===== src/rtl/dsp_pkg.sv =====
// -----------------------------------------------------------------------------
// dsp_pkg
// Shared definitions for the DSP multiply-add integration:
//   - default widths of the P result stream and of the frame accumulator
//   - state encoding of the frame accumulator flow-control FSM
// -----------------------------------------------------------------------------
package dsp_pkg;

  localparam int DSP_P_W   = 48;
  localparam int DSP_ACC_W = 56;

  // ACC  : accumulating, samples flow freely
  // STALL: last sample of a frame is waiting for the output register to drain
  typedef enum logic {
    ACC   = 1'b0,
    STALL = 1'b1
  } state_e;

endpackage


===== src/rtl/dsp_frame_accumulator_sat_add_u.sv =====
// -----------------------------------------------------------------------------
// sat_add_u
// W-bit unsigned saturating adder (purely combinational).
// Ports:
//   a_i   : addend A
//   b_i   : addend B
//   sum_o : a_i + b_i, clamped to all ones when the true sum exceeds 2^W-1
//   ovf_o : high when the clamp was applied
// -----------------------------------------------------------------------------
module sat_add_u #(
  parameter int W = 56
) (
  input  logic [W-1:0] a_i,
  input  logic [W-1:0] b_i,
  output logic [W-1:0] sum_o,
  output logic         ovf_o
);

  logic [W:0] full_sum;

  // One extra bit catches the carry out, which is exactly the overflow case.
  assign full_sum = {1'b0, a_i} + {1'b0, b_i};
  assign ovf_o    = full_sum[W];
  assign sum_o    = full_sum[W] ? {W{1'b1}} : full_sum[W-1:0];

endmodule


===== src/rtl/dsp_frame_accumulator.sv =====
// -----------------------------------------------------------------------------
// dsp_frame_accumulator
// Sums LEN consecutive unsigned P samples into one frame total with
// saturation, and presents the total on a one-entry valid/ready register.
// Ports:
//   clk, rst              : clock, asynchronous active-high reset
//   p_in/p_valid/p_ready  : incoming sample stream (accept = valid && ready)
//   clear                 : synchronous abort of the frame in progress
//   sum_out/sum_ovf       : frame total and its saturation flag
//   sum_valid/sum_ready   : output register handshake
//   frame_cnt             : number of frames loaded into the output register
// -----------------------------------------------------------------------------
module dsp_frame_accumulator
  import dsp_pkg::*;
#(
  parameter int DATA_W = DSP_P_W,
  parameter int ACC_W  = DSP_ACC_W,
  parameter int LEN    = 8,
  parameter int CNT_W  = 16
) (
  input  logic              clk,
  input  logic              rst,
  input  logic [DATA_W-1:0] p_in,
  input  logic              p_valid,
  output logic              p_ready,
  input  logic              clear,
  output logic [ACC_W-1:0]  sum_out,
  output logic              sum_ovf,
  output logic              sum_valid,
  input  logic              sum_ready,
  output logic [CNT_W-1:0]  frame_cnt
);

  localparam int IDX_W = (LEN > 1) ? $clog2(LEN) : 1;
  localparam logic [IDX_W-1:0] LAST_IDX = IDX_W'(LEN - 1);

  state_e             state_q, state_d;
  logic [ACC_W-1:0]   acc_q, acc_d;
  logic [IDX_W-1:0]   idx_q, idx_d;
  logic               frame_ovf_q, frame_ovf_d;
  logic [ACC_W-1:0]   sum_out_q, sum_out_d;
  logic               sum_ovf_q, sum_ovf_d;
  logic               sum_valid_q, sum_valid_d;
  logic [CNT_W-1:0]   frame_cnt_q, frame_cnt_d;

  logic               is_last;
  logic               hold_last;
  logic               accept;
  logic               last_accept;
  logic               drain;
  logic [ACC_W-1:0]   add_sum;
  logic               add_ovf;

  sat_add_u #(
    .W (ACC_W)
  ) u_sat_add (
    .a_i   (acc_q),
    .b_i   (ACC_W'(p_in)),
    .sum_o (add_sum),
    .ovf_o (add_ovf)
  );

  assign is_last     = (idx_q == LAST_IDX);
  // The last sample can only be taken if the output register is free now
  // or is being drained in this very cycle.
  assign hold_last   = is_last && sum_valid_q && !sum_ready;
  assign accept      = p_valid && p_ready;
  assign last_accept = accept && is_last;
  assign drain       = sum_valid_q && sum_ready;

  // ---------------- FSM: state register ----------------
  always_ff @(posedge clk or posedge rst) begin
    if (rst) begin
      state_q <= ACC;
    end else begin
      state_q <= state_d;
    end
  end

  // ---------------- FSM: next state ----------------
  always_comb begin
    state_d = state_q;
    if (clear) begin
      state_d = ACC;
    end else begin
      case (state_q)
        ACC:     if (hold_last) state_d = STALL;
        STALL:   if (sum_ready) state_d = ACC;
        default: state_d = ACC;
      endcase
    end
  end

  // ---------------- FSM: outputs ----------------
  // In STALL the held last sample goes through as soon as the output
  // register drains, so ready follows sum_ready combinationally.
  always_comb begin
    p_ready = 1'b0;
    if (!rst && !clear) begin
      p_ready = (state_q == ACC) ? !hold_last : sum_ready;
    end
  end

  // ---------------- Accumulator datapath ----------------
  always_comb begin
    acc_d       = acc_q;
    idx_d       = idx_q;
    frame_ovf_d = frame_ovf_q;
    if (clear) begin
      acc_d       = '0;
      idx_d       = '0;
      frame_ovf_d = 1'b0;
    end else if (accept) begin
      if (is_last) begin
        acc_d       = '0;
        idx_d       = '0;
        frame_ovf_d = 1'b0;
      end else begin
        acc_d       = add_sum;
        idx_d       = idx_q + IDX_W'(1);
        frame_ovf_d = frame_ovf_q | add_ovf;
      end
    end
  end

  // ---------------- Output register ----------------
  // A load wins over a drain, so a coincident drain+load leaves valid high.
  always_comb begin
    sum_out_d   = sum_out_q;
    sum_ovf_d   = sum_ovf_q;
    sum_valid_d = sum_valid_q;
    frame_cnt_d = frame_cnt_q;
    if (last_accept) begin
      sum_out_d   = add_sum;
      sum_ovf_d   = frame_ovf_q | add_ovf;
      sum_valid_d = 1'b1;
      frame_cnt_d = frame_cnt_q + CNT_W'(1);
    end else if (drain) begin
      sum_valid_d = 1'b0;
    end
  end

  always_ff @(posedge clk or posedge rst) begin
    if (rst) begin
      acc_q       <= '0;
      idx_q       <= '0;
      frame_ovf_q <= 1'b0;
      sum_out_q   <= '0;
      sum_ovf_q   <= 1'b0;
      sum_valid_q <= 1'b0;
      frame_cnt_q <= '0;
    end else begin
      acc_q       <= acc_d;
      idx_q       <= idx_d;
      frame_ovf_q <= frame_ovf_d;
      sum_out_q   <= sum_out_d;
      sum_ovf_q   <= sum_ovf_d;
      sum_valid_q <= sum_valid_d;
      frame_cnt_q <= frame_cnt_d;
    end
  end

  assign sum_out   = sum_out_q;
  assign sum_ovf   = sum_ovf_q;
  assign sum_valid = sum_valid_q;
  assign frame_cnt = frame_cnt_q;

endmodule


===== config.mk =====
export PLATFORM = ihp-sg13g2
export DESIGN_NAME = dsp_frame_accumulator
export DESIGN_NICKNAME = d
export VERILOG_FILES = /design/src/rtl/dsp_pkg.sv /design/src/rtl/dsp_frame_accumulator_sat_add_u.sv /design/src/rtl/dsp_frame_accumulator.sv
export SDC_FILE = /design/constraint.sdc
export NUM_CORES = 1
export LEC_CHECK = 0
export ABC_AREA = 1
export BUFFER_PORTS_ARGS = -buffer_cell sg13g2_buf_2
export CAP_MARGIN = 20
export CORE_MARGIN = 22
export CORE_UTILIZATION = 53
export DETAILED_ROUTE_END_ITERATION = 12
export PLACE_DENSITY = 0.89
export SETUP_SLACK_MARGIN = 0.05
export SYNTH_ARGS = -nofsm -noshare
export SYNTH_HDL_FRONTEND = slang
export SYNTH_HIERARCHICAL = 1
export SYNTH_SLANG_ARGS = --single-unit

===== constraint.sdc =====
create_clock -name clk -period 2.72 [get_ports clk]
set_clock_uncertainty 0.1 [all_clocks]
set_input_delay 0.272 -clock clk [delete_from_list [all_inputs] [get_ports clk]]
set_output_delay 0.272 -clock clk [all_outputs]
set_load 0.01 [all_outputs]

==> results of run 1 <==
==> metal layers <==
metal   track usage  wire (µm)  vias to the layer above
Metal3        0.155      15400                      537
Metal2        0.291      19900                     4100
Metal4       0.0254       4230                        8
Metal1            -          -                     4489
Metal5            0          8                        -
==> final cells by class <==
| cell class | count | share of cell area |
|---|---|---|
| multi-input cells | 804 | 0.371 |
| flip-flops and latches | 135 | 0.324 |
| repair buffers | 406 | 0.177 |
| clock buffers | 49 | 0.0736 |
| inverters | 156 | 0.0474 |
| tie cells | 16 | 0.00569 |
| clock inverters | 7 | 0.00187 |
==> metrics by stage <==
stage                util  setup WS [ns]  hold slack [ns]
detailed placement  0.607         -0.357            0.176
finish              0.727         -0.695            0.123
global route        0.727         -0.873            0.114
CTS                 0.709         -0.230           0.0889
floorplan               -         -0.148            0.164
global placement    0.607         -0.275            0.171
==> logic make-up after synthesis <==
| group | after synthesis |
|---|---|
| compound gates | 203 |
| buf+inv | 187 |
| xor+xnor | 67 |
| simple gates | 534 |
| other cells | 1 |
| flops | 135 |
==> sequential cells by signal, indices dropped and copies added, names as in the netlist <==
name / count
frame_ovf_q: 1
sum_valid: 1
sum_out: 56
idx_q: 3
acc_q: 56
frame_cnt: 16
sum_ovf: 1
state_q: 1
==> power groups by stage <==
stage	Sequential (W)	Clock, W	Combinational [W]
floorplan	0.00282	0	0.000370
global placement	0.00282	0	0.000516
detailed placement	0.00282	0	0.000532
CTS	0.00280	0.00249	0.000601
global route	0.00281	0.00261	0.000745
finish	0.00280	0.00250	0.000685
==> path summary, 6_finish.rpt <==
check	slack, ns	to	cells after the start
worst max-delay path	-0.69	acc_q[14]	38
worst min-delay path	0.12	sum_out[5]	2
worst max register to register	-0.69	acc_q[14]	38
worst min register to register	0.18	frame_cnt[15]	1
max in group asynchronous	1.69	sum_out[25]	5
min in group clk	0.18	idx_q[0]	4
==> critical path, delay by kind of cell (launching register included) <==
kind                   cells  cell delay [ns]
buffers and inverters     20             1.39
AND/OR/NAND/NOR           14             1.13
AO/OA/AOI/OAI              3             0.33
flip-flops                 1             0.19
XOR/XNOR                   1             0.12
==> cells in the final DEF (no fill, tap or decap), types with 22 or more instances in the layout <==
| cell type | count |
|---|---|
| inv_2 | 54 |
| xnor2_1 | 53 |
| nor2b_1 | 34 |
| o21ai_1 | 71 |
| buf_8 | 42 |
| buf_2 | 141 |
| buf_1 | 246 |
| a21oi_1 | 80 |
| inv_1 | 105 |
| dfrbpq_1 | 133 |
| buf_16 | 22 |
| nand2_2 | 97 |
| a21oi_2 | 46 |
| nand2_1 | 167 |
| nor2_1 | 157 |
==> synthesized netlist by cell type (2+ instances only) <==
master / number
nand2_1: 188
nor2_1: 158
inv_1: 155
dfrbpq_1: 135
a21oi_1: 125
nand2_2: 76
o21ai_1: 71
xnor2_1: 53
nor2b_1: 34
nand3_1: 20
buf_2: 14
nand2b_1: 14
xor2_1: 14
nor3_1: 13
buf_1: 10
and2_1: 9
nand4_1: 5
or2_1: 5
and3_1: 4
buf_16: 4
a221oi_1: 3
or2_2: 3
a21o_1: 2
buf_4: 2
nor2_2: 2
nor4_1: 2
==> timing repair <==
action,4_1_cts,5_1_grt
hold endpoints to repair,4,0
pin swaps,15,32
setup buffers,146,42
setup endpoints to repair,114,114
hold buffers,2,0
gates resized for setup,45,63
==> impl_metrics.toml, run 1 <==
[run_status]
status = "complete, but fails checks"
violations = "fanout limit, setup timing"

[floorplan]
core_mm2 = 0.0281
die_area_mm2 = 0.0454
n_tap_cell = 0
fp.dieH_um = 213
rows = 44
die_x_um = 213
start_util = 0.539
ioPinCount = 128

[layout]
area_delta_synth_final_pct = 34.8
layout.nets = 1621
ff_latch_area_mm2 = 0.00662
drive_gt1_frac = 0.265
multi_input_area_mm2 = 0.00757
stdcell_count = 1573
fillCellCount = 1239
final_area_mm2 = 0.0204
diodes = 0

[drt]
routed_wl_um = 39500
final_antenna_net_count = 0
detail_route.wl_per_cell_um = 25.1
num_vias = 9134
detail_route.iter0.violations = 772
drc = 0
first_pass_iters = 5
viasPerCell = 5.81

[clock_tree]
cts_buffers = 49
cts_tree = "done"
clk_pin_slew_ns = 0.03
cts_sinks = 135
ctsRootBufferMaster = "buf_8"
clockBufferDepth = 3
clock_latency_ns = 0.38
h-tree-depth = 5

[placed_design]
io_buffers = 127
hpwl_um = 23900
routabilityCongestion = 0.547
dpl.cell_count = 1354
place_area_mm2 = 0.0170

[timing]
period_share = 1.26
finalCriticalPeriod_ns = 3.41
drv_fanout = 1
fin_tns_setup_ns = -56.19
slew_headroom = 0.833
fin_ws_ns = -0.695
maxSlewViolCount = 0
setup_viol = 114
fmax_ghz = 0.293
worst_pin_slew_ns = 0.418
grt_setup_unrepaired = "true"
hold_viol_final = 0

[power]
total_power_w = 0.00599
clockPowerShare = 0.418
p_per_area_mw_per_mm2 = 293
seq_power_share = 0.468
comb_power_share = 0.114
p_leak_nw = 651
swShare = 0.199
power.internal_w = 0.00479
peakVddDrop_uv = 4350
p_sw_w = 0.00119

[worst_setup_path]
worstSetupStartpointType = "flip-flop"
worstSetupStartpoint = "acc_q[0]"
regToRegStartpoint = "acc_q[0]"
end_kind = "flip-flop"
worstPathMaxFanout = 3
crit_arrival_ns = 3.54
worst-setup-path-type = "reg2reg"
max_stage_delay_ns = 0.19
cp_common_cell = "buf_1"
cp_data_required_time_ns = 2.85
worst_path_max_delay_cell = "dfrbpq_2"

[logic_synthesis]
yosysSeqAreaShare = 0.436
synthXorXnorAreaFrac = 0.0642
synth_compound_area_frac = 0.124
ys_top_cells_by_area = "dfrbpq_1, nand2_1, nor2_1, a21oi_1, inv_1"
synth.area.mux_share = 0
synth_top_area_share = 0.436
yosysUniqueCellTypes = 32
synthFlopType = "dfrbpq_1"
synth_comb_area_leader = "simple AND/OR/NAND/NOR gates"
synthSimpleGateAreaFrac = 0.290
yosys.area.top_type = "dfrbpq_1"
syn_area_per_cell_um2 = 13.4
syn_area_mm2 = 0.0152
yosys_warnings = 4
ys_ff_latch = 135
synth_cells = 1127

[run]
max_cap_viol_count = 0

[global_route]
grt_pass1_wl_um = 58900
antenna_found_initial = 0
first_global_vias = 8865
grt_max_degree = 17
track_usage = 0.113
overflow = 0

[hold_path]
hold_class = "in2async"
(Power assumes the default switching activity.)
==> run 2: changes to the inputs <==
--- a/config.mk
+++ b/config.mk
@@ -5,11 +5,11 @@
 export SDC_FILE = /design/constraint.sdc
 export NUM_CORES = 1
 export LEC_CHECK = 0
-export ABC_AREA = 1
 export BUFFER_PORTS_ARGS = -buffer_cell sg13g2_buf_2
 export CAP_MARGIN = 20
+export CORE_ASPECT_RATIO = 0.8
 export CORE_MARGIN = 22
-export CORE_UTILIZATION = 53
+export CORE_UTILIZATION = 54
 export DETAILED_ROUTE_END_ITERATION = 12
 export PLACE_DENSITY = 0.89
 export SETUP_SLACK_MARGIN = 0.05
==> impl_metrics.toml, run 2 <==
[run_status]
status = "complete, but fails checks"
violations = "fanout limit"

[clock_tree]
cts_buffers = 49
clk_pin_slew_ns = 0.03
h-tree-depth = 5
ctsRootBufferMaster = "buf_8"
cts_tree = "done"
cts_sinks = 135
clockBufferDepth = 3
clock_latency_ns = 0.37

[logic_synthesis]
yosys.area.top_type = "dfrbpq_1"
ys_top_cells_by_area = "dfrbpq_1, o21ai_1, mux2_1, xnor2_1, nand2_1"
synth_top_area_share = 0.379
synth_cells = 1150
yosysUniqueCellTypes = 41
synth_common_cells = "dfrbpq_1, o21ai_1, inv_1"
ys_ff_latch = 135
yosysSeqAreaShare = 0.379
yosys_warnings = 4
syn_area_mm2 = 0.0175
syn_area_per_cell_um2 = 15.2
synthFlopType = "dfrbpq_1"
yosysMostFrequentCell = "dfrbpq_1"

[global_route]
metal2_usage = 0.238
grt_pass1_wl_um = 57100
first_global_vias = 8638
use_metal3 = 0.153
grt.metal4_usage = 0
grt-busiest-layer = "Metal2"
track_usage = 0.0953
overflow = 0
grt_max_degree = 17
antenna_found_initial = 0

[placed_design]
io_buffers = 127
hpwl_um = 27900
routabilityCongestion = 0.535

[floorplan]
n_tap_cell = 0
start_util = 0.548
fp.dieH_um = 205
die_area_mm2 = 0.0502
ioPinCount = 128
die_x_um = 245
core_mm2 = 0.0319
rows = 42

[power]
p_leak_nw = 880
p_per_area_mw_per_mm2 = 317
total_power_w = 0.00634
peakVddDrop_uv = 10200

[timing]
hold_viol_final = 0
finalCriticalPeriod_ns = 2.54
slew_headroom = 0.856
setup_viol = 0
maxSlewViolCount = 0
period_share = 0.935
drv_fanout = 1
worst_pin_slew_ns = 0.360
fmax_ghz = 0.393
grt_setup_unrepaired = "false"

[layout]
drive_gt1_frac = 0.194
layout.nets = 1435
postLayoutCoreUtil = 0.628
layout_commonest_cell = "buf_2"
final_cell_mix = "buf_2, dfrbpq_1, inv_1"
diodes = 0
area_delta_synth_final_pct = 14.6

[run]
max_cap_viol_count = 0

[drt]
num_vias = 8642
final_antenna_net_count = 0
routed_wl_um = 36600
detail_route.wl_per_cell_um = 26.4
drc = 0
detail_route.iter0.violations = 534
first_pass_iters = 4
viasPerCell = 6.23

[worst_setup_path]
max_stage_delay_ns = 0.25
crit_arrival_ns = 2.67
cp_data_required_time_ns = 2.85
worstSetupStartpoint = "acc_q[29]"
cp_common_cell = "o21ai_1"
critical-path-top-delay-family = "simple AND/OR/NAND/NOR gates"
worst-setup-path-type = "reg2reg"
worst_path_max_delay_cell = "nor4_2"
path_buf_inv = 3
worstPathMaxFanout = 8
end_kind = "flip-flop"
worstSetupStartpointType = "flip-flop"
regToRegStartpoint = "acc_q[29]"
crit_chain = "xnor2_1 -> nor4_2 -> nand4_1 -> a22oi_1 -> nor3_1 -> o21ai_1 -> nor4_2 -> o21ai_1 -> nand4_1 -> nand4_1 -> o21ai_1 -> buf_1 -> buf_2 -> buf_4 -> nand2_2 -> nand2_1 -> o21ai_1"

[hold_path]
hold_class = "in2async"
## run 2: cell count changes after synthesis, moves of 28 or more
cell	change
nor2_1	-97
nand2_1	-89
o21ai_1	+49
a21oi_1	-71
nand2_2	-28
xor2_1	+35
mux2_1	+59
inv_1	-40
## run 2: metrics by stage
stage | instances | TNS, ns | hold slack (ns) | worst slack [ns] | area, µm²
after floorplan | 1173 | 0 | 0.175 | 0.478 | 17600
after global placement | 1310 | 0 | 0.165 | 0.116 | 18300
after detailed placement | 1311 | -0.127 | 0.177 | -0.0315 | 18300
after CTS | 1370 | 0 | 0.0436 | 0.0565 | 19900
after global routing | 1387 | 0 | 0.0522 | 0.0172 | 20000
final | 1387 | 0 | 0.0669 | 0.177 | 20000
## run 2: metal layers
| metal | part of all wire | wire length (µm) |
|---|---|---|
| Metal5 | 0.00079 | 29 |
| Metal4 | 0.044 | 1600 |
| Metal3 | 0.44 | 16300 |
| Metal2 | 0.51 | 18700 |
## run 2: where the power goes
group	switching, W	internal (W)	total (W)
sequential	0.0000936	0.00283	0.00293
clock	0.000735	0.00175	0.00248
combinational	0.000546	0.000380	0.000926
## run 2: logic make-up after synthesis
kind of cell              synth area share
AOI/OAI and AO/OA                    0.132
xor gates and xnor gates            0.0997
other                             0.000415
muxes                               0.0613
buffers and inverters                0.101
DFF                                  0.379
and+or+nand+nor                      0.227
## run 2: repair_timing
| action | in CTS | in global routing |
|---|---|---|
| setup buffers | 0 | 18 |
| hold buffers | 3 | 0 |
| gates resized for setup | 0 | 12 |
| setup endpoints to repair | 0 | 94 |
| hold endpoints to repair | 4 | 0 |
## run 2: worst paths after layout
check,slack [ns],cells past startpoint,to
worst max-delay path,0.18,17,acc_q[40]
worst min-delay path,0.07,2,frame_cnt[3]
worst max register to register,0.18,17,acc_q[40]
worst min register to register,0.18,1,frame_cnt[15]
max in group asynchronous,1.67,5,sum_out[17]
min in group clk,0.15,5,acc_q[0]
## run 2: final cells by class
cell class	count	area, µm²
Fill cell	1587	11800
Clock inverter	7	38.1
Sequential cell	135	6620
Inverter	116	635
Tie cell	24	174
Clock buffer	49	1500
Multi-Input combinational cell	831	9080
Timing Repair Buffer	225	1960
==> run 3: changes to the inputs <==
--- a/config.mk
+++ b/config.mk
@@ -5,11 +5,12 @@
 export SDC_FILE = /design/constraint.sdc
 export NUM_CORES = 1
 export LEC_CHECK = 0
+export ABC_AREA = 1
 export BUFFER_PORTS_ARGS = -buffer_cell sg13g2_buf_2
 export CAP_MARGIN = 20
 export CORE_ASPECT_RATIO = 0.8
 export CORE_MARGIN = 22
-export CORE_UTILIZATION = 54
+export CORE_UTILIZATION = 53
 export DETAILED_ROUTE_END_ITERATION = 12
 export PLACE_DENSITY = 0.89
 export SETUP_SLACK_MARGIN = 0.05
==> impl_metrics.toml, run 3 (synthesis results as in run 1) <==
[run_status]
status = "complete, but fails checks"
violations = "fanout limit, setup timing"

[floorplan]
die_area_mm2 = 0.0455
die_x_um = 233
rows = 39
start_util = 0.545
ioPinCount = 128
fp.dieH_um = 195
n_tap_cell = 0
core_mm2 = 0.0278

[drt]
first_pass_iters = 4
viasPerCell = 5.90
drc = 0
final_antenna_net_count = 0
detail_route.wl_per_cell_um = 26.6
detail_route.iter0.violations = 866
num_vias = 9396
routed_wl_um = 42300

[layout]
final_cell_mix = "buf_1, nand2_1, nor2_1"
final_area_mm2 = 0.0207
layout.nets = 1641
postLayoutCoreUtil = 0.743
drive_gt1_frac = 0.267
layout_commonest_cell = "buf_1"
diodes = 0
area_delta_synth_final_pct = 36.4

[global_route]
antenna_found_initial = 0
first_global_vias = 9511
grt_pass1_wl_um = 64400
track_usage = 0.122
grt_max_degree = 17
overflow = 0

[worst_setup_path]
max_stage_delay_ns = 0.20
worst-setup-path-type = "reg2reg"
worstPathMaxFanout = 6
cp_common_cell = "nand2_2"
cp_data_required_time_ns = 2.82
worstSetupStartpointType = "flip-flop"
end_kind = "flip-flop"
crit_arrival_ns = 3.53
worst_path_max_delay_cell = "dfrbpq_2"

[clock_tree]
h-tree-depth = 5
cts_buffers = 49
clk_pin_slew_ns = 0.03
clockBufferDepth = 3
ctsRootBufferMaster = "buf_8"
clock_latency_ns = 0.38
cts_sinks = 135
cts_tree = "done"

[placed_design]
io_buffers = 127
hpwl_um = 25100
routabilityCongestion = 0.555
place_area_mm2 = 0.0171

[timing]
finalCriticalPeriod_ns = 3.43
worst_pin_slew_ns = 0.528
whs_ns = 0.145
period_share = 1.26
slew_headroom = 0.790
fin_ws_ns = -0.707
maxSlewViolCount = 0
setup_viol = 114
hold_viol_final = 0
grt_setup_unrepaired = "true"
drv_fanout = 1
fmax_ghz = 0.292
fin_tns_setup_ns = -68.00

[power]
peakVddDrop_uv = 4030
p_per_area_mw_per_mm2 = 292
p_leak_nw = 621
total_power_w = 0.00604

[hold_path]
hold_class = "in2async"

[run]
max_cap_viol_count = 0
run 3: cell types whose count changed in the layout (fill, tap and decap cells not counted), sizes merged, moves of 21 or more:
cell   change
a21o      -23
a21oi     +71
nor2      +97
nor4      -21
xor2      -35
nor2b     +24
buf      +202
mux2      -59
and2      -22
o21ai     -49
inv       +40
nand2    +117
run 3: path summary, 6_finish.rpt:
path | startpoint | end | slack (ns) | cells past startpoint
min in group clk | frame_cnt[15] | frame_cnt[15] | 0.18 | 1
hold reg to reg | frame_cnt[15] | frame_cnt[15] | 0.18 | 1
setup reg to reg | acc_q[0] | acc_q[3] | -0.71 | 42
hold / removal | rst | frame_cnt[2] | 0.15 | 2
max in group asynchronous | rst | sum_ovf | 1.67 | 4
setup / recovery | acc_q[0] | acc_q[3] | -0.71 | 42
run 3: report_power, final:
| part | internal (W) | total, W | switching [W] |
|---|---|---|---|
| clock | 0.00175 | 0.00253 | 0.000783 |
| combinational | 0.000280 | 0.000704 | 0.000423 |
| sequential | 0.00277 | 0.00280 | 0.0000340 |
| total | 0.00480 | 0.00604 | 0.00124 |
run 3: area by class of cell:
| cell class | count | area [µm²] |
|---|---|---|
| flip-flops and latches | 135 | 6620 |
| tie cells | 16 | 116 |
| clock buffers | 49 | 1500 |
| inverters | 156 | 983 |
| repair buffers | 426 | 3800 |
| multi-input cells | 804 | 7610 |
| clock inverters | 7 | 38.1 |
| fillers | 1199 | 7140 |
run 3: what timing repair did:
item	CTS	global route
hold endpoints to repair	3	1
hold buffers	1	1
endpoints found under the setup margin	114	114
gates cloned	0	0
pin swaps	26	18
gates resized for setup	57	63
setup buffers	180	37
run 3: worst max-delay path, delay by kind of cell, from the launching register on:
family          cells  cell delay, ns
buf+inv             5            0.43
simple gates       34            2.06
compound gates      3            0.45
flops               1            0.20
run 3: through the flow:
| step | std cells | setup WS [ns] |
|---|---|---|
| after floorplan | 1142 | -0.148 |
| after global placement | 1360 | -0.257 |
| after detailed placement | 1360 | -0.376 |
| after CTS | 1596 | -0.229 |
| after global routing | 1593 | -0.983 |
| final | 1593 | -0.707 |
run 3: layer usage:
layer,wire length [µm],GRT usage
Metal2,20600,0.296
Metal3,16800,0.179
Metal4,4870,0.0310
Metal5,31,0
